<file path="config.mk">
export PLATFORM = asap7
export DESIGN_NAME = alu_arbiter
export DESIGN_NICKNAME = d
export VERILOG_FILES = /design/src/rtl/alu_pkg.sv /design/src/rtl/alu.sv /design/src/rtl/alu_arbiter.sv
export SDC_FILE = /design/constraint.sdc
export NUM_CORES = 1
export LEC_CHECK = 0
export ABC_CLOCK_PERIOD_IN_PS = 450
export BUFFER_PORTS_ARGS = -buffer_cell BUFx4_ASAP7_75t_R
export CAP_MARGIN = 20
export CORE_ASPECT_RATIO = 0.9
export CORE_MARGIN = 2.5
export CORE_UTILIZATION = 56
export CORNER = BC
export DETAILED_ROUTE_END_ITERATION = 12
export PLACE_DENSITY = 0.76
export RECOVER_POWER = 25
export SYNTH_ARGS = -nofsm -noshare
export SYNTH_HDL_FRONTEND = slang
export SYNTH_SLANG_ARGS = --single-unit
</file>
<file path="constraint.sdc">
# times in ps, capacitances in fF
create_clock -name i_clk -period 450 [get_ports i_clk]
set_input_delay 45 -clock i_clk [delete_from_list [all_inputs] [get_ports i_clk]]
set_output_delay 45 -clock i_clk [all_outputs]
set_load 5 [all_outputs]
</file>
<file path="src/rtl/alu_pkg.sv">
// alu_pkg: shared operand width default, ALU op code constants and the
// illegal-op check used by alu_arbiter to mask undefined select codes.
package alu_pkg;

    localparam int XLEN_DEFAULT = 32;

    localparam logic [3:0] OP_AND    = 4'b0000;
    localparam logic [3:0] OP_OR     = 4'b0001;
    localparam logic [3:0] OP_XOR    = 4'b0010;
    localparam logic [3:0] OP_ADD    = 4'b0011;
    localparam logic [3:0] OP_SUB    = 4'b0100;
    localparam logic [3:0] OP_PASS_B = 4'b0110;
    localparam logic [3:0] OP_SLL    = 4'b0111;
    localparam logic [3:0] OP_SRL    = 4'b1000;
    localparam logic [3:0] OP_SRA    = 4'b1001;
    localparam logic [3:0] OP_SLA    = 4'b1010;
    localparam logic [3:0] OP_SLTU   = 4'b1011;
    localparam logic [3:0] OP_SLT    = 4'b1100;

    // Codes 0101, 1101, 1110 and 1111 have no defined operation.
    function automatic logic is_illegal_op(input logic [3:0] op);
        return (op == 4'b0101) || (op == 4'b1101) || (op == 4'b1110) || (op == 4'b1111);
    endfunction

endpackage

</file>
<file path="src/rtl/alu.sv">
// alu: the shared combinational ALU. Shift amount is b[4:0]; SLA shifts
// left exactly like SLL. Undefined codes produce 0 here as well, although
// the arbiter masks them independently.
module alu
    import alu_pkg::*;
#(
    parameter int XLEN = XLEN_DEFAULT
) (
    input  logic [XLEN-1:0] a_i,
    input  logic [XLEN-1:0] b_i,
    input  logic [3:0]      op_i,
    input  logic            sign_i,
    output logic [XLEN-1:0] result_o
);

    logic [4:0] shamt;
    logic       unused_sign;

    assign shamt       = b_i[4:0];
    // Signedness is carried by the op code itself; the hint is accepted but unused.
    assign unused_sign = sign_i;

    // Operation select.
    always_comb begin
        result_o = '0;
        case (op_i)
            OP_AND:    result_o = a_i & b_i;
            OP_OR:     result_o = a_i | b_i;
            OP_XOR:    result_o = a_i ^ b_i;
            OP_ADD:    result_o = a_i + b_i;
            OP_SUB:    result_o = a_i - b_i;
            OP_PASS_B: result_o = b_i;
            OP_SLL:    result_o = a_i << shamt;
            OP_SRL:    result_o = a_i >> shamt;
            OP_SRA:    result_o = $unsigned($signed(a_i) >>> shamt);
            OP_SLA:    result_o = a_i << shamt;
            OP_SLTU:   result_o = {{(XLEN-1){1'b0}}, (a_i < b_i)};
            OP_SLT:    result_o = {{(XLEN-1){1'b0}}, ($signed(a_i) < $signed(b_i))};
            default:   result_o = '0;
        endcase
    end

endmodule

</file>
<file path="src/rtl/alu_arbiter.sv">
// alu_arbiter: two requesters share one ALU. At most one operation is
// accepted per cycle; each requester has a one-deep registered response.
// Handshake: a transfer happens on a rising edge where valid && ready; a
// response stays valid until the requester's rsp ready is high in a cycle
// with no new accept for it.
// Configuration macro: ALU_ARB_ROUND_ROBIN_EN selects round-robin priority;
// without it requester 0 has strict priority.
module alu_arbiter
    import alu_pkg::*;
#(
    parameter int XLEN = XLEN_DEFAULT
) (
    input  logic            i_clk,
    input  logic            i_rst_n,
    input  logic            i_req0_valid,
    output logic            o_req0_ready,
    input  logic [XLEN-1:0] i_req0_a,
    input  logic [XLEN-1:0] i_req0_b,
    input  logic [3:0]      i_req0_op,
    input  logic            i_req0_sign,
    input  logic            i_req1_valid,
    output logic            o_req1_ready,
    input  logic [XLEN-1:0] i_req1_a,
    input  logic [XLEN-1:0] i_req1_b,
    input  logic [3:0]      i_req1_op,
    input  logic            i_req1_sign,
    output logic            o_rsp0_valid,
    input  logic            i_rsp0_ready,
    output logic [XLEN-1:0] o_rsp0_result,
    output logic            o_rsp0_zero,
    output logic            o_rsp1_valid,
    input  logic            i_rsp1_ready,
    output logic [XLEN-1:0] o_rsp1_result,
    output logic            o_rsp1_zero
);

    logic            pri_q, pri_d;
    logic            elig0, elig1;
    logic            grant0, grant1;
    logic            acc0, acc1;
    logic [XLEN-1:0] alu_a, alu_b, alu_res, res_masked;
    logic [3:0]      alu_op;
    logic            alu_sign;

    // Eligibility and grant: PRI wins a tie, a lone eligible requester always wins.
    always_comb begin
        elig0  = i_req0_valid && (!o_rsp0_valid || i_rsp0_ready);
        elig1  = i_req1_valid && (!o_rsp1_valid || i_rsp1_ready);
        grant0 = elig0 && (!elig1 || !pri_q);
        grant1 = elig1 && !grant0;
    end

    // Ready is forced low while reset is asserted.
    assign o_req0_ready = grant0 && i_rst_n;
    assign o_req1_ready = grant1 && i_rst_n;
    assign acc0         = i_req0_valid && o_req0_ready;
    assign acc1         = i_req1_valid && o_req1_ready;

    // Operand mux in front of the shared ALU; requester 0 is the idle default.
    always_comb begin
        alu_a    = o_req1_ready ? i_req1_a    : i_req0_a;
        alu_b    = o_req1_ready ? i_req1_b    : i_req0_b;
        alu_op   = o_req1_ready ? i_req1_op   : i_req0_op;
        alu_sign = o_req1_ready ? i_req1_sign : i_req0_sign;
    end

    alu #(.XLEN(XLEN)) u_alu (
        .a_i      (alu_a),
        .b_i      (alu_b),
        .op_i     (alu_op),
        .sign_i   (alu_sign),
        .result_o (alu_res)
    );

    // Undefined op codes always yield 0, never a leftover value.
    assign res_masked = is_illegal_op(alu_op) ? '0 : alu_res;

    // Priority pointer next state.
    always_comb begin
        pri_d = pri_q;
`ifdef ALU_ARB_ROUND_ROBIN_EN
        if (acc0)      pri_d = 1'b1;
        else if (acc1) pri_d = 1'b0;
`endif
    end

    // Priority pointer register.
    always_ff @(posedge i_clk or negedge i_rst_n) begin
        if (!i_rst_n) pri_q <= 1'b0;
        else          pri_q <= pri_d;
    end

    // Requester 0 response register: a new accept overrides a same-cycle drain.
    always_ff @(posedge i_clk or negedge i_rst_n) begin
        if (!i_rst_n) begin
            o_rsp0_valid  <= 1'b0;
            o_rsp0_result <= '0;
            o_rsp0_zero   <= 1'b0;
        end else if (acc0) begin
            o_rsp0_valid  <= 1'b1;
            o_rsp0_result <= res_masked;
            o_rsp0_zero   <= (res_masked == '0);
        end else if (i_rsp0_ready) begin
            o_rsp0_valid  <= 1'b0;
        end
    end

    // Requester 1 response register: a new accept overrides a same-cycle drain.
    always_ff @(posedge i_clk or negedge i_rst_n) begin
        if (!i_rst_n) begin
            o_rsp1_valid  <= 1'b0;
            o_rsp1_result <= '0;
            o_rsp1_zero   <= 1'b0;
        end else if (acc1) begin
            o_rsp1_valid  <= 1'b1;
            o_rsp1_result <= res_masked;
            o_rsp1_zero   <= (res_masked == '0);
        end else if (i_rsp1_ready) begin
            o_rsp1_valid  <= 1'b0;
        end
    end

endmodule

</file>
==> results of run 1 <==
[flip-flops by register name (all words and copies together), names as in the netlist]
signal	cells
o_rsp1_valid	1
o_rsp0_zero	1
o_rsp0_valid	1
o_rsp0_result	32
o_rsp1_zero	1
o_rsp1_result	32
[cell usage in the layout, fill, tap and decap left out, drive strengths merged, types with 9 or more instances in the layout]
cell         n
AND5        18
OR5         26
OA211      103
AO211       16
AOI22       20
OAI22       15
AOI221      66
XOR2        44
AO32        41
NOR2        57
AND3       126
AO21       297
AND2       189
NAND3       13
NAND2      160
OR4         54
NOR3        10
DFFASRHQN   68
OA21       225
AO221      105
AO22        33
AND4        96
OR2         56
BUF        660
OAI21       73
OA22        11
OA222        9
OR3         80
TIEHI       68
INV        214
XNOR2       67
MAJ         40
AOI21      116
AOI211      44
[through the flow]
stage	cells	worst slack [ps]	hold WS, ps	instance area [µm²]
CTS	3377	6.290	14.71	357.2
finish	3401	-4.928	14.77	360.7
detailed placement	3361	-12.01	39.77	354.6
floorplan	2845	-6.369	28.10	311.4
global route	3401	-3.427	13.71	360.7
global placement	3361	-8.137	39.52	354.6
[worst max path at each step]
stage                  from           to  slack [ps]  depth (start not counted)
2_1_floorplan       i_rst_n  o_rsp0_zero          -6                         21
3_3_place_gp        i_rst_n  o_rsp0_zero          -8                         17
3_5_place_dp        i_rst_n  o_rsp1_zero         -12                         17
4_1_cts        o_rsp1_valid  o_rsp1_zero           6                         16
5_1_grt        o_rsp1_valid  o_rsp1_zero          -3                         17
6_report       o_rsp1_valid  o_rsp1_zero          -5                         16
[routing by layer]
layer,vias to the layer above,routed length [µm],global-route usage
M6,4,42,0
M4,779,2774,0.08878
M3,4622,5479,0.3300
M2,17270,3149,0.3485
M5,46,1003,0.07789
M7,-,2,0
M1,11320,-,-
[cells by family (layout without fill, tap and decap cells)]
family / after synthesis / after routing
xor gates and xnor gates: 111 / 111
and+or+nand+nor: 885 / 885
other: 1 / 68
adders and majority gates: 42 / 42
AOI/OAI and AO/OA: 1191 / 1191
DFF: 68 / 68
buffers and inverters: 480 / 874
[worst max-delay path, cell delays in order, from the launching register on]
cell and delay [ps]:
DFFASRHQNx1 53, OA211x2 38, BUFx3 17, BUFx6f 17, BUFx6f 24, AND4x1 19, AOI21x1 20, BUFx6f 20
INVx1 18, AO32x1 30, AOI221x1 16, AND5x1 36, NAND3x1 16, NOR3x1 13, AND5x1 32, AND5x1 32
AO32x2 21
[report_power, final]
part / switching [W] / internal (W) / total (W) / leakage [nW]
logic: 0.00101 / 0.000902 / 0.00191 / 224
clock network: 0.0000874 / 0.000143 / 0.000230 / 2.26
registers: 0.0000191 / 0.000287 / 0.000306 / 8.16
[layout make-up]
class	count	area [µm²]	share of cell area
repair buffers	646	64.49	0.1788
tie cells	68	2.974	0.008246
clock inverters	2	0.1604	0.0004447
multi-input cells	2229	250.7	0.6952
inverters	212	9.390	0.02603
well taps	162	4.724	0.01310
flip-flops and latches	68	25.78	0.07147
clock buffers	14	2.420	0.006710
[repair_timing]
action,CTS,global route
setup buffers,0,23
endpoints found under the hold margin,0,0
resized for setup,0,31
endpoints found under the setup margin,0,2
==> impl_metrics.prom, run 1 <==
# TYPE chip_impl_metric gauge
chip_impl_metric{name="post-route-drc-count",unit=""} 0
chip_impl_metric{name="synth_top_area_frac",unit=""} 0.08399
chip_impl_metric{name="drt_first_pass_iters",unit=""} 5
chip_impl_metric{name="dieHeight",unit="µm"} 27.21
chip_impl_info{name="worstSetupEndpointType",value="register"} 1
chip_impl_metric{name="clk_transition_reported_paths",unit="ps"} 13
chip_impl_metric{name="ff2ff_setup_slack",unit="ps"} -5
chip_impl_metric{name="die_width",unit="µm"} 29.68
chip_impl_metric{name="r2r.worst_path.cells",unit=""} 16
chip_impl_metric{name="synth.ff_latch_count",unit=""} 68
chip_impl_info{name="most_used_dff_post_synth",value="DFFASRHQNx1"} 1
chip_impl_metric{name="timing.max_slew.rel_slack",unit=""} 0.4141
chip_impl_metric{name="fp.dieArea",unit="µm²"} 807.4
chip_impl_metric{name="period_minus_slack",unit="ps"} 454.9
chip_impl_metric{name="grt_start_max_net_pins",unit=""} 75
chip_impl_metric{name="hpwl",unit="µm"} 10360
chip_impl_metric{name="share_of_the_core_filled_with_cells",unit=""} 0.6698
chip_impl_metric{name="synth-adder-area-share",unit=""} 0.01843
chip_impl_metric{name="synth_area",unit="µm²"} 306.9
chip_impl_info{name="outcome",value="complete, but fails checks"} 1
chip_impl_metric{name="whs_path_depth",unit=""} 2
chip_impl_metric{name="drt.antenna.violating_nets",unit=""} 0
chip_impl_metric{name="period_share",unit=""} 1.011
chip_impl_metric{name="fraction_of_the_mapped_netlist_area_in_compound_gates",unit=""} 0.4698
chip_impl_metric{name="route.detailed.wl_per_inst",unit="µm"} 3.661
chip_impl_info{name="netlist.top_cell.by_area",value="DFFASRHQNx1"} 1
chip_impl_metric{name="cts.sinks",unit=""} 68
chip_impl_metric{name="setup-tns-final",unit="ps"} -9.599
chip_impl_metric{name="drive_above_1_share",unit=""} 0.4526
chip_impl_metric{name="maxCapViolations",unit=""} 0
chip_impl_metric{name="crit_path_max_fanout",unit=""} 26
chip_impl_info{name="timing.hold.worst_endpoint",value="o_rsp0_valid"} 1
chip_impl_metric{name="seq_area_frac_synth",unit=""} 0.08399
chip_impl_metric{name="cts_hold_repair.buffers",unit=""} 0
chip_impl_metric{name="grt_overflow",unit=""} 0
chip_impl_metric{name="placement_rows",unit=""} 81
chip_impl_metric{name="synth_area_per_cell",unit="µm²"} 0.1105
chip_impl_info{name="root_buffer",value="BUFx8"} 1
chip_impl_metric{name="slew_violations",unit=""} 0
chip_impl_metric{name="yosys.area_share.simple",unit=""} 0.2693
chip_impl_metric{name="area_growth",unit="%"} 17.53
chip_impl_info{name="holdCritStartpoint",value="i_rsp0_ready"} 1
chip_impl_metric{name="ioPinCount",unit=""} 214
chip_impl_metric{name="drt-initial-drc-count",unit=""} 1186
chip_impl_metric{name="initial_core_util",unit=""} 0.5699
chip_impl_metric{name="layout.nets",unit=""} 3380
chip_impl_metric{name="vias_per_cell",unit=""} 10.01
chip_impl_metric{name="numCtsBuffers",unit=""} 9
chip_impl_metric{name="irDropWorstVdd",unit="V"} 0.003149
chip_impl_info{name="count_leader_synth",value="AO21x1"} 1
chip_impl_metric{name="post-route-worst-setup-slack",unit="ps"} -4.928
chip_impl_metric{name="place.port_buffers",unit=""} 211
chip_impl_info{name="timing.setup.critical_path_class",value="register to register"} 1
chip_impl_info{name="synth_comb_area_leader",value="compound AO/OA/AOI/OAI gates"} 1
chip_impl_metric{name="routed_wirelength",unit="µm"} 12450
chip_impl_metric{name="worst-endpoint-required",unit="ps"} 475
chip_impl_info{name="critical_path.reg2reg.startpoint",value="o_rsp1_valid"} 1
chip_impl_metric{name="vias",unit=""} 34040
chip_impl_metric{name="syn_inst",unit=""} 2778
chip_impl_info{name="min_path_type",value="input port to register"} 1
chip_impl_metric{name="p_leak",unit="nW"} 234.0
chip_impl_metric{name="timing.clock.skew",unit="ps"} 3.489
chip_impl_info{name="synth.top_cells.by_count",value="AO21x1, OA21x2, INVx1"} 1
chip_impl_metric{name="final.fill_count",unit=""} 2901
chip_impl_metric{name="post_synth_xor_area_fraction",unit=""} 0.05801
chip_impl_metric{name="asr_flop_ratio_synth",unit=""} 1.000
chip_impl_metric{name="power-per-cell-area",unit="nW/µm²"} 6790
chip_impl_metric{name="globalplace.congestion",unit=""} 0.7747
chip_impl_metric{name="number_of_global_route_vias_before_repair",unit=""} 28200
chip_impl_metric{name="globalRouteTotalUtil",unit=""} 0.1721
chip_impl_metric{name="p_total",unit="W"} 0.002449
chip_impl_metric{name="number_of_warnings_printed_during_yosys_synthesis",unit=""} 1
chip_impl_info{name="clock_tree_from_tritoncts",value="done"} 1
chip_impl_metric{name="antenna_cells_inserted",unit=""} 0
chip_impl_metric{name="worst-slew-pin-transition",unit="ps"} 187.5
chip_impl_metric{name="clk-insertion-delay-late",unit="ps"} 41
chip_impl_info{name="ranking_of_synthesized_cells_by_area",value="DFFASRHQNx1, AO21x1, OA21x2"} 1
chip_impl_metric{name="setup-violations-final",unit=""} 2
chip_impl_metric{name="synth_cell_type_count",unit=""} 50
chip_impl_metric{name="grt_pass1_wl",unit="µm"} 17310
chip_impl_metric{name="ctsLongestPathBuffers",unit=""} 2
chip_impl_info{name="critPathLaunchType",value="register"} 1
chip_impl_info{name="rsz0062_at_grt",value="true"} 1
chip_impl_metric{name="hold_violations",unit=""} 0
chip_impl_metric{name="cts-htree-levels",unit=""} 3
chip_impl_metric{name="cp_data_arrival_time",unit="ps"} 480
chip_impl_info{name="worstReg2RegEnd",value="o_rsp1_zero"} 1
chip_impl_info{name="failed_checks",value="setup timing"} 1
chip_impl_metric{name="maxClockFrequency",unit="MHz"} 2198
chip_impl_metric{name="placeableCoreArea",unit="µm²"} 538.5
Note: power is estimated with default switching activity, not from simulation.
==> inputs of run 2 (changes only) <==
--- a/config.mk
+++ b/config.mk
@@ -10,11 +10,13 @@
 export CAP_MARGIN = 20
 export CORE_ASPECT_RATIO = 0.9
 export CORE_MARGIN = 2.5
-export CORE_UTILIZATION = 56
+export CORE_UTILIZATION = 55
 export CORNER = BC
 export DETAILED_ROUTE_END_ITERATION = 12
-export PLACE_DENSITY = 0.76
+export PLACE_DENSITY = 0.77
 export RECOVER_POWER = 25
 export SYNTH_ARGS = -nofsm -noshare
 export SYNTH_HDL_FRONTEND = slang
+export SYNTH_HIERARCHICAL = 1
+export SYNTH_MINIMUM_KEEP_SIZE = 0
 export SYNTH_SLANG_ARGS = --single-unit
==> impl_metrics.prom, run 2 <==
# TYPE chip_impl_metric gauge
chip_impl_info{name="outcome",value="complete, but fails checks"} 1
chip_impl_info{name="failed_checks",value="setup timing"} 1
chip_impl_metric{name="drive_above_1_share",unit=""} 0.4981
chip_impl_metric{name="placeableCoreArea",unit="µm²"} 378.7
chip_impl_metric{name="routed-wl-m3",unit="µm"} 3707
chip_impl_metric{name="maxCapViolations",unit=""} 0
chip_impl_metric{name="detail_route.wirelength.m2",unit="µm"} 2269
chip_impl_metric{name="hold_violations",unit=""} 0
chip_impl_metric{name="critical-path-max-stage-delay",unit="ps"} 45
chip_impl_metric{name="setup-violations-final",unit=""} 60
chip_impl_metric{name="die_width",unit="µm"} 25.69
chip_impl_metric{name="area_growth",unit="%"} 33.66
chip_impl_metric{name="placedInstanceArea",unit="µm²"} 272.6
chip_impl_metric{name="number_of_warnings_printed_during_yosys_synthesis",unit=""} 33
chip_impl_info{name="final_common_cell",value="BUFx3"} 1
chip_impl_metric{name="ctsLongestPathBuffers",unit=""} 2
chip_impl_metric{name="slew_violations",unit=""} 0
chip_impl_metric{name="clk_transition_reported_paths",unit="ps"} 11
chip_impl_metric{name="timing.max_slew.rel_slack",unit=""} 0.4536
chip_impl_metric{name="globalRouteTotalUtil",unit=""} 0.1421
chip_impl_metric{name="setup-tns-final",unit="ps"} -1464
chip_impl_metric{name="period_minus_slack",unit="ps"} 561.0
chip_impl_info{name="most-common-layout-cells",value="BUFx3, AO21x1, BUFx4"} 1
chip_impl_metric{name="timing.clock.skew",unit="ps"} 2.182
chip_impl_metric{name="power-per-cell-area",unit="nW/µm²"} 8340
chip_impl_metric{name="regArea",unit="µm²"} 25.78
chip_impl_metric{name="drt-initial-drc-count",unit=""} 761
chip_impl_metric{name="drt_first_pass_iters",unit=""} 4
chip_impl_metric{name="cts-htree-levels",unit=""} 3
chip_impl_info{name="clock_tree_from_tritoncts",value="done"} 1
chip_impl_metric{name="worstPathBufferInverterCount",unit=""} 3
chip_impl_metric{name="grt_pass1_wl",unit="µm"} 11140
chip_impl_info{name="worstSetupEndpointType",value="register"} 1
chip_impl_metric{name="number_of_global_route_vias_before_repair",unit=""} 20200
chip_impl_info{name="cpMostUsedCell",value="OA21x2"} 1
chip_impl_metric{name="synth_area_per_cell",unit="µm²"} 0.1052
chip_impl_metric{name="combined_area_of_the_multi_input_logic_cells",unit="µm²"} 163.8
chip_impl_metric{name="synth_area",unit="µm²"} 211.9
chip_impl_metric{name="vias_per_cell",unit=""} 8.231
chip_impl_metric{name="p_leak",unit="nW"} 191.9
chip_impl_metric{name="finish.instance_area",unit="µm²"} 283.3
chip_impl_metric{name="route.detailed.wl_per_inst",unit="µm"} 2.781
chip_impl_metric{name="period_share",unit=""} 1.247
chip_impl_metric{name="vias",unit=""} 23150
chip_impl_info{name="critPathTopFamily",value="simple AND/OR/NAND/NOR gates"} 1
chip_impl_metric{name="layout.nets",unit=""} 2818
chip_impl_metric{name="syn_inst",unit=""} 2014
chip_impl_info{name="critPathLaunchType",value="register"} 1
chip_impl_metric{name="placedCellCount",unit=""} 2751
chip_impl_metric{name="numCtsBuffers",unit=""} 9
chip_impl_metric{name="hpwl",unit="µm"} 6383
chip_impl_metric{name="instances_no_fill",unit=""} 2812
chip_impl_info{name="rsz0062_at_grt",value="true"} 1
chip_impl_metric{name="hold_slack",unit="ps"} 19.05
chip_impl_metric{name="grt_start_max_net_pins",unit=""} 70
chip_impl_metric{name="irDropWorstVdd",unit="V"} 0.005236
chip_impl_metric{name="routed_wirelength",unit="µm"} 7819
chip_impl_metric{name="post-route-worst-setup-slack",unit="ps"} -111.0
chip_impl_metric{name="cts_hold_repair.buffers",unit=""} 0
chip_impl_metric{name="preCtsSetupSlack",unit="ps"} -132.0
chip_impl_info{name="root_buffer",value="BUFx4"} 1
chip_impl_metric{name="worst-endpoint-required",unit="ps"} 485
chip_impl_metric{name="cp_data_arrival_time",unit="ps"} 596
chip_impl_metric{name="crit_path_max_fanout",unit=""} 18
chip_impl_info{name="worst_path_max_delay_cell",value="DFFASRHQNx1"} 1
chip_impl_metric{name="grt_overflow",unit=""} 0
chip_impl_metric{name="cts.sinks",unit=""} 68
chip_impl_metric{name="clk-insertion-delay-late",unit="ps"} 48
chip_impl_metric{name="placement_rows",unit=""} 68
chip_impl_metric{name="drt.antenna.violating_nets",unit=""} 0
chip_impl_metric{name="dr_wl_m4",unit="µm"} 1448
chip_impl_info{name="timing.setup.critical_path_class",value="register to register"} 1
chip_impl_metric{name="initial_core_util",unit=""} 0.5596
chip_impl_metric{name="ioPinCount",unit=""} 214
chip_impl_metric{name="globalplace.congestion",unit=""} 0.7272
chip_impl_info{name="largest_registers",value="o_rsp0_result: 32 flops, o_rsp1_result: 32 flops"} 1
chip_impl_metric{name="post-route-drc-count",unit=""} 0
chip_impl_metric{name="worst-slew-pin-transition",unit="ps"} 174.9
chip_impl_metric{name="final.fill_count",unit=""} 1869
chip_impl_metric{name="antenna_cells_inserted",unit=""} 0
chip_impl_metric{name="dieHeight",unit="µm"} 23.62
chip_impl_metric{name="maxClockFrequency",unit="MHz"} 1783
chip_impl_metric{name="place.port_buffers",unit=""} 211
chip_impl_metric{name="fp.dieArea",unit="µm²"} 606.9
chip_impl_info{name="min_path_type",value="input port to register"} 1
## run 2: worst reg2reg max path: cells and delay by family, from the launching register on
family | cells | stage delay, ps
AO/OA/AOI/OAI | 11 | 194
buffers and inverters | 3 | 57
AND/OR/NAND/NOR | 9 | 195
flip-flops | 1 | 45
XOR/XNOR | 1 | 22
adder cells (fa/ha/maj) | 2 | 35
## run 2: final timing paths
| kind | start | endpoint | slack, ps | depth (start not counted) |
|---|---|---|---|---|
| min in group asynchronous | i_rst_n | o_rsp0_result[17] | 21 | 2 |
| setup reg to reg | o_rsp0_valid | o_rsp0_zero | -111 | 26 |
| max in group asynchronous | i_rst_n | o_rsp1_result[9] | 315 | 3 |
| setup / recovery | o_rsp0_valid | o_rsp0_zero | -111 | 26 |
| hold reg to reg | o_rsp1_result[2] | o_rsp1_result[2] | 38 | 1 |
| hold / removal | i_rsp1_ready | o_rsp1_valid | 19 | 3 |
## run 2: layout make-up
class                   instances  area share
repair buffers                757      0.2630
multi-input cells            1550      0.5783
tie cells                      68     0.01050
inverters                     217     0.03418
well taps                     136     0.01400
clock buffers                  11    0.007566
flip-flops and latches         68     0.09100
clock inverters                 5    0.001441
## run 2: metrics by stage
step | utilization | power [W]
final | 0.7479 | 0.002363
after floorplan | - | 0.001492
after CTS | 0.7303 | 0.002302
after detailed placement | 0.7197 | 0.002063
after global placement | 0.7197 | 0.002043
after global routing | 0.7479 | 0.002414
## run 2: repair_timing
action / in CTS / in global routing
resized for setup: 19 / 73
pin swaps: 8 / 26
setup buffers: 3 / 30
cloned: 3 / 10
endpoints found under the setup margin: 63 / 66
## run 2: power breakdown
part / internal [W] / switching [W]
clock: 0.000137 / 0.0000948
sequential: 0.000281 / 0.0000432
combinational: 0.000920 / 0.000887
total: 0.00134 / 0.00102
## run 2: routing by layer
layer	track usage	share of wire	up-vias
M1	-	-	8417
M2	0.2936	0.29	11960
M3	0.2900	0.47	2482
M4	0.06338	0.19	284
M5	0.04279	0.049	4
M6	0	0.00077	0
M7	0	0	-
==> inputs of run 3 (changes only) <==
--- a/config.mk
+++ b/config.mk
@@ -5,15 +5,15 @@
 export SDC_FILE = /design/constraint.sdc
 export NUM_CORES = 1
 export LEC_CHECK = 0
-export ABC_CLOCK_PERIOD_IN_PS = 450
+export ABC_CLOCK_PERIOD_IN_PS = 591
 export BUFFER_PORTS_ARGS = -buffer_cell BUFx4_ASAP7_75t_R
 export CAP_MARGIN = 20
 export CORE_ASPECT_RATIO = 0.9
 export CORE_MARGIN = 2.5
-export CORE_UTILIZATION = 55
+export CORE_UTILIZATION = 30
 export CORNER = BC
 export DETAILED_ROUTE_END_ITERATION = 12
-export PLACE_DENSITY = 0.77
+export PLACE_DENSITY = 0.45
 export RECOVER_POWER = 25
 export SYNTH_ARGS = -nofsm -noshare
 export SYNTH_HDL_FRONTEND = slang
==> constraint.sdc (replaced) <==
# times in ps, capacitances in fF
create_clock -name i_clk -period 591 [get_ports i_clk]
set_input_delay 59.1 -clock i_clk [delete_from_list [all_inputs] [get_ports i_clk]]
set_output_delay 59.1 -clock i_clk [all_outputs]
set_load 5 [all_outputs]
==> impl_metrics.prom, run 3 (synthesized netlist as in run 2, its figures left out) <==
# TYPE chip_impl_metric gauge
chip_impl_info{name="outcome",value="finished, final reports clean"} 1
chip_impl_metric{name="hpwl",unit="µm"} 7143
chip_impl_metric{name="drt.antenna.violating_nets",unit=""} 0
chip_impl_metric{name="routed_wirelength",unit="µm"} 8520
chip_impl_info{name="rsz0062_at_grt",value="true"} 1
chip_impl_metric{name="p_leak",unit="nW"} 167.1
chip_impl_metric{name="clk_transition_reported_paths",unit="ps"} 11
chip_impl_info{name="timing.hold.worst_endpoint",value="o_rsp1_result[23]"} 1
chip_impl_metric{name="r2r.worst_path.cells",unit=""} 25
chip_impl_info{name="worstSetupEndpointType",value="register"} 1
chip_impl_metric{name="number_of_global_route_vias_before_repair",unit=""} 18670
chip_impl_metric{name="timing.max_slew.rel_slack",unit=""} 0.2987
chip_impl_metric{name="drt_first_pass_iters",unit=""} 5
chip_impl_metric{name="detail_route.wirelength.m2",unit="µm"} 3369
chip_impl_metric{name="cp_data_arrival_time",unit="ps"} 604
chip_impl_metric{name="ctsLongestPathBuffers",unit=""} 2
chip_impl_metric{name="setup-violations-final",unit=""} 0
chip_impl_info{name="root_buffer",value="BUFx8"} 1
chip_impl_metric{name="cts.sinks",unit=""} 68
chip_impl_metric{name="placeableCoreArea",unit="µm²"} 694.8
chip_impl_info{name="worstReg2RegEnd",value="o_rsp1_zero"} 1
chip_impl_metric{name="cts-htree-levels",unit=""} 3
chip_impl_info{name="critical_path.reg2reg.startpoint",value="o_rsp1_valid"} 1
chip_impl_metric{name="numCtsBuffers",unit=""} 9
chip_impl_metric{name="period_share",unit=""} 0.9765
chip_impl_metric{name="routed-wl-m3",unit="µm"} 3986
chip_impl_metric{name="instances_no_fill",unit=""} 2668
chip_impl_info{name="clock_tree_from_tritoncts",value="done"} 1
chip_impl_metric{name="maxClockFrequency",unit="MHz"} 1733
chip_impl_info{name="holdCritStartpoint",value="o_rsp1_result[23]"} 1
chip_impl_metric{name="ff2ff_setup_slack",unit="ps"} 14
chip_impl_metric{name="area_growth",unit="%"} 22.91
chip_impl_metric{name="vias_per_cell",unit=""} 8.009
chip_impl_metric{name="crit_path_max_fanout",unit=""} 6
chip_impl_metric{name="route.detailed.wl_per_inst",unit="µm"} 3.193
chip_impl_info{name="timing.setup.critical_path_class",value="register to register"} 1
chip_impl_info{name="critPathLaunchType",value="register"} 1
chip_impl_info{name="final_common_cell",value="AO21x1"} 1
chip_impl_info{name="most-common-layout-cells",value="AO21x1, BUFx3, BUFx4"} 1
chip_impl_info{name="largest_registers",value="o_rsp0_result: 32 flops, o_rsp1_result: 32 flops"} 1
chip_impl_metric{name="hold_violations",unit=""} 0
chip_impl_metric{name="dieHeight",unit="µm"} 30.21
chip_impl_metric{name="placedCellCount",unit=""} 2646
chip_impl_metric{name="antenna_cells_inserted",unit=""} 0
chip_impl_metric{name="dr_wl_m4",unit="µm"} 942
chip_impl_metric{name="grt_pass1_wl",unit="µm"} 11920
chip_impl_metric{name="grt_start_max_net_pins",unit=""} 69
chip_impl_metric{name="maxCapViolations",unit=""} 0
chip_impl_metric{name="hold_slack",unit="ps"} 38.34
chip_impl_metric{name="slew_violations",unit=""} 0
chip_impl_metric{name="die_width",unit="µm"} 33.02
chip_impl_metric{name="irDropWorstVdd",unit="V"} 0.001728
chip_impl_metric{name="placement_rows",unit=""} 92
chip_impl_metric{name="timing.clock.skew",unit="ps"} 1.958
chip_impl_metric{name="vias",unit=""} 21370
chip_impl_metric{name="clk-insertion-delay-late",unit="ps"} 41
chip_impl_metric{name="fp.dieArea",unit="µm²"} 997.5
chip_impl_info{name="min_path_type",value="register to register"} 1
chip_impl_metric{name="worst-endpoint-required",unit="ps"} 618
chip_impl_metric{name="initial_core_util",unit=""} 0.3050
chip_impl_metric{name="power-per-cell-area",unit="nW/µm²"} 6394
chip_impl_metric{name="grt_overflow",unit=""} 0
chip_impl_metric{name="worst-slew-pin-transition",unit="ps"} 224.4
chip_impl_metric{name="globalRouteTotalUtil",unit=""} 0.09713
chip_impl_metric{name="period_minus_slack",unit="ps"} 577.1
chip_impl_metric{name="layout.nets",unit=""} 2581
chip_impl_metric{name="drive_above_1_share",unit=""} 0.4415
chip_impl_metric{name="drt-initial-drc-count",unit=""} 571
chip_impl_metric{name="post-route-drc-count",unit=""} 0
chip_impl_metric{name="ioPinCount",unit=""} 214
chip_impl_metric{name="globalplace.congestion",unit=""} 0.6752
chip_impl_metric{name="whs_path_depth",unit=""} 1
chip_impl_metric{name="place.port_buffers",unit=""} 211
==> run 3: changes by cell type in the layout (fill, tap and decap cells not counted), sizes merged <==
cell and change:
BUF -235, INV -4
==> run 3: how the worst max path moves through the flow <==
stage                            start     endpoint  cells past startpoint
after CTS                 o_rsp1_valid  o_rsp0_zero                     25
final                     o_rsp1_valid  o_rsp1_zero                     25
after global placement         i_rst_n  o_rsp0_zero                     26
after floorplan           i_req1_valid  o_rsp1_zero                     28
after detailed placement       i_rst_n  o_rsp1_zero                     26
after global routing      o_rsp1_valid  o_rsp0_zero                     25
==> run 3: cell type report <==
type                       count  area [µm²]
fill                        3757       434.4
multi-input combinational   1550       163.0
timing repair buffer         520       50.17
sequential                    68       25.78
inverter                     217       9.608
tap                          231       6.736
tie                           68       2.974
clock buffer                  13       2.129
clock inverter                 1     0.08748
==> run 3: layer usage <==
layer | track usage | share of wire
M4 | 0.03310 | 0.11
M2 | 0.2288 | 0.40
M6 | 0 | 0
M5 | 0.01894 | 0.026
M3 | 0.1907 | 0.47
M7 | 0 | 0
==> run 3: report_power, final <==
group          switching [W]  internal (W)  total, W
registers          0.0000320      0.000214  0.000246
clock network      0.0000629     0.0000927  0.000156
logic               0.000654      0.000610   0.00126
total               0.000749      0.000917   0.00167
==> run 3: stage by stage <==
| step | setup slack (ps) | cell area, µm² | TNS, ps | total power [W] | utilization |
|---|---|---|---|---|---|
| floorplan | 0.08227 | 215.2 | 0 | 0.001134 | - |
| global placement | -27.22 | 257.3 | -54.33 | 0.001499 | 0.3702 |
| detailed placement | -27.76 | 257.3 | -55.41 | 0.001502 | 0.3702 |
| CTS | 8.586 | 259.5 | 0 | 0.001659 | 0.3734 |
| global route | -4.155 | 260.5 | -8.283 | 0.001721 | 0.3749 |
| finish | 13.90 | 260.5 | 0 | 0.001665 | 0.3749 |
==> run 3: what timing repair did <==
action / CTS / global route
setup buffers: 0 / 5
endpoints found under the setup margin: 0 / 2
hold buffers: 0 / 0
gates resized for setup: 0 / 11
==> run 3: critical path, cell delays in order, from the launching register on <==
cell and delay, ps:
DFFASRHQNx1 44, OA211x2 38, NAND2x2 26, BUFx6f 18, AO21x1 17, XOR2x2 22
OR4x1 31, OR4x1 28, OA21x2 13, OA21x2 13, AND3x1 12, OA21x2 20
OA21x2 21, OA21x2 19, MAJx2 21, FAx1 16, INVx1 9, AND4x1 14
AO221x1 21, OR3x1 20, AO21x1 19, OR4x1 23, OR5x1 31, OR4x1 29
OAI21x1 8, OA21x2 18
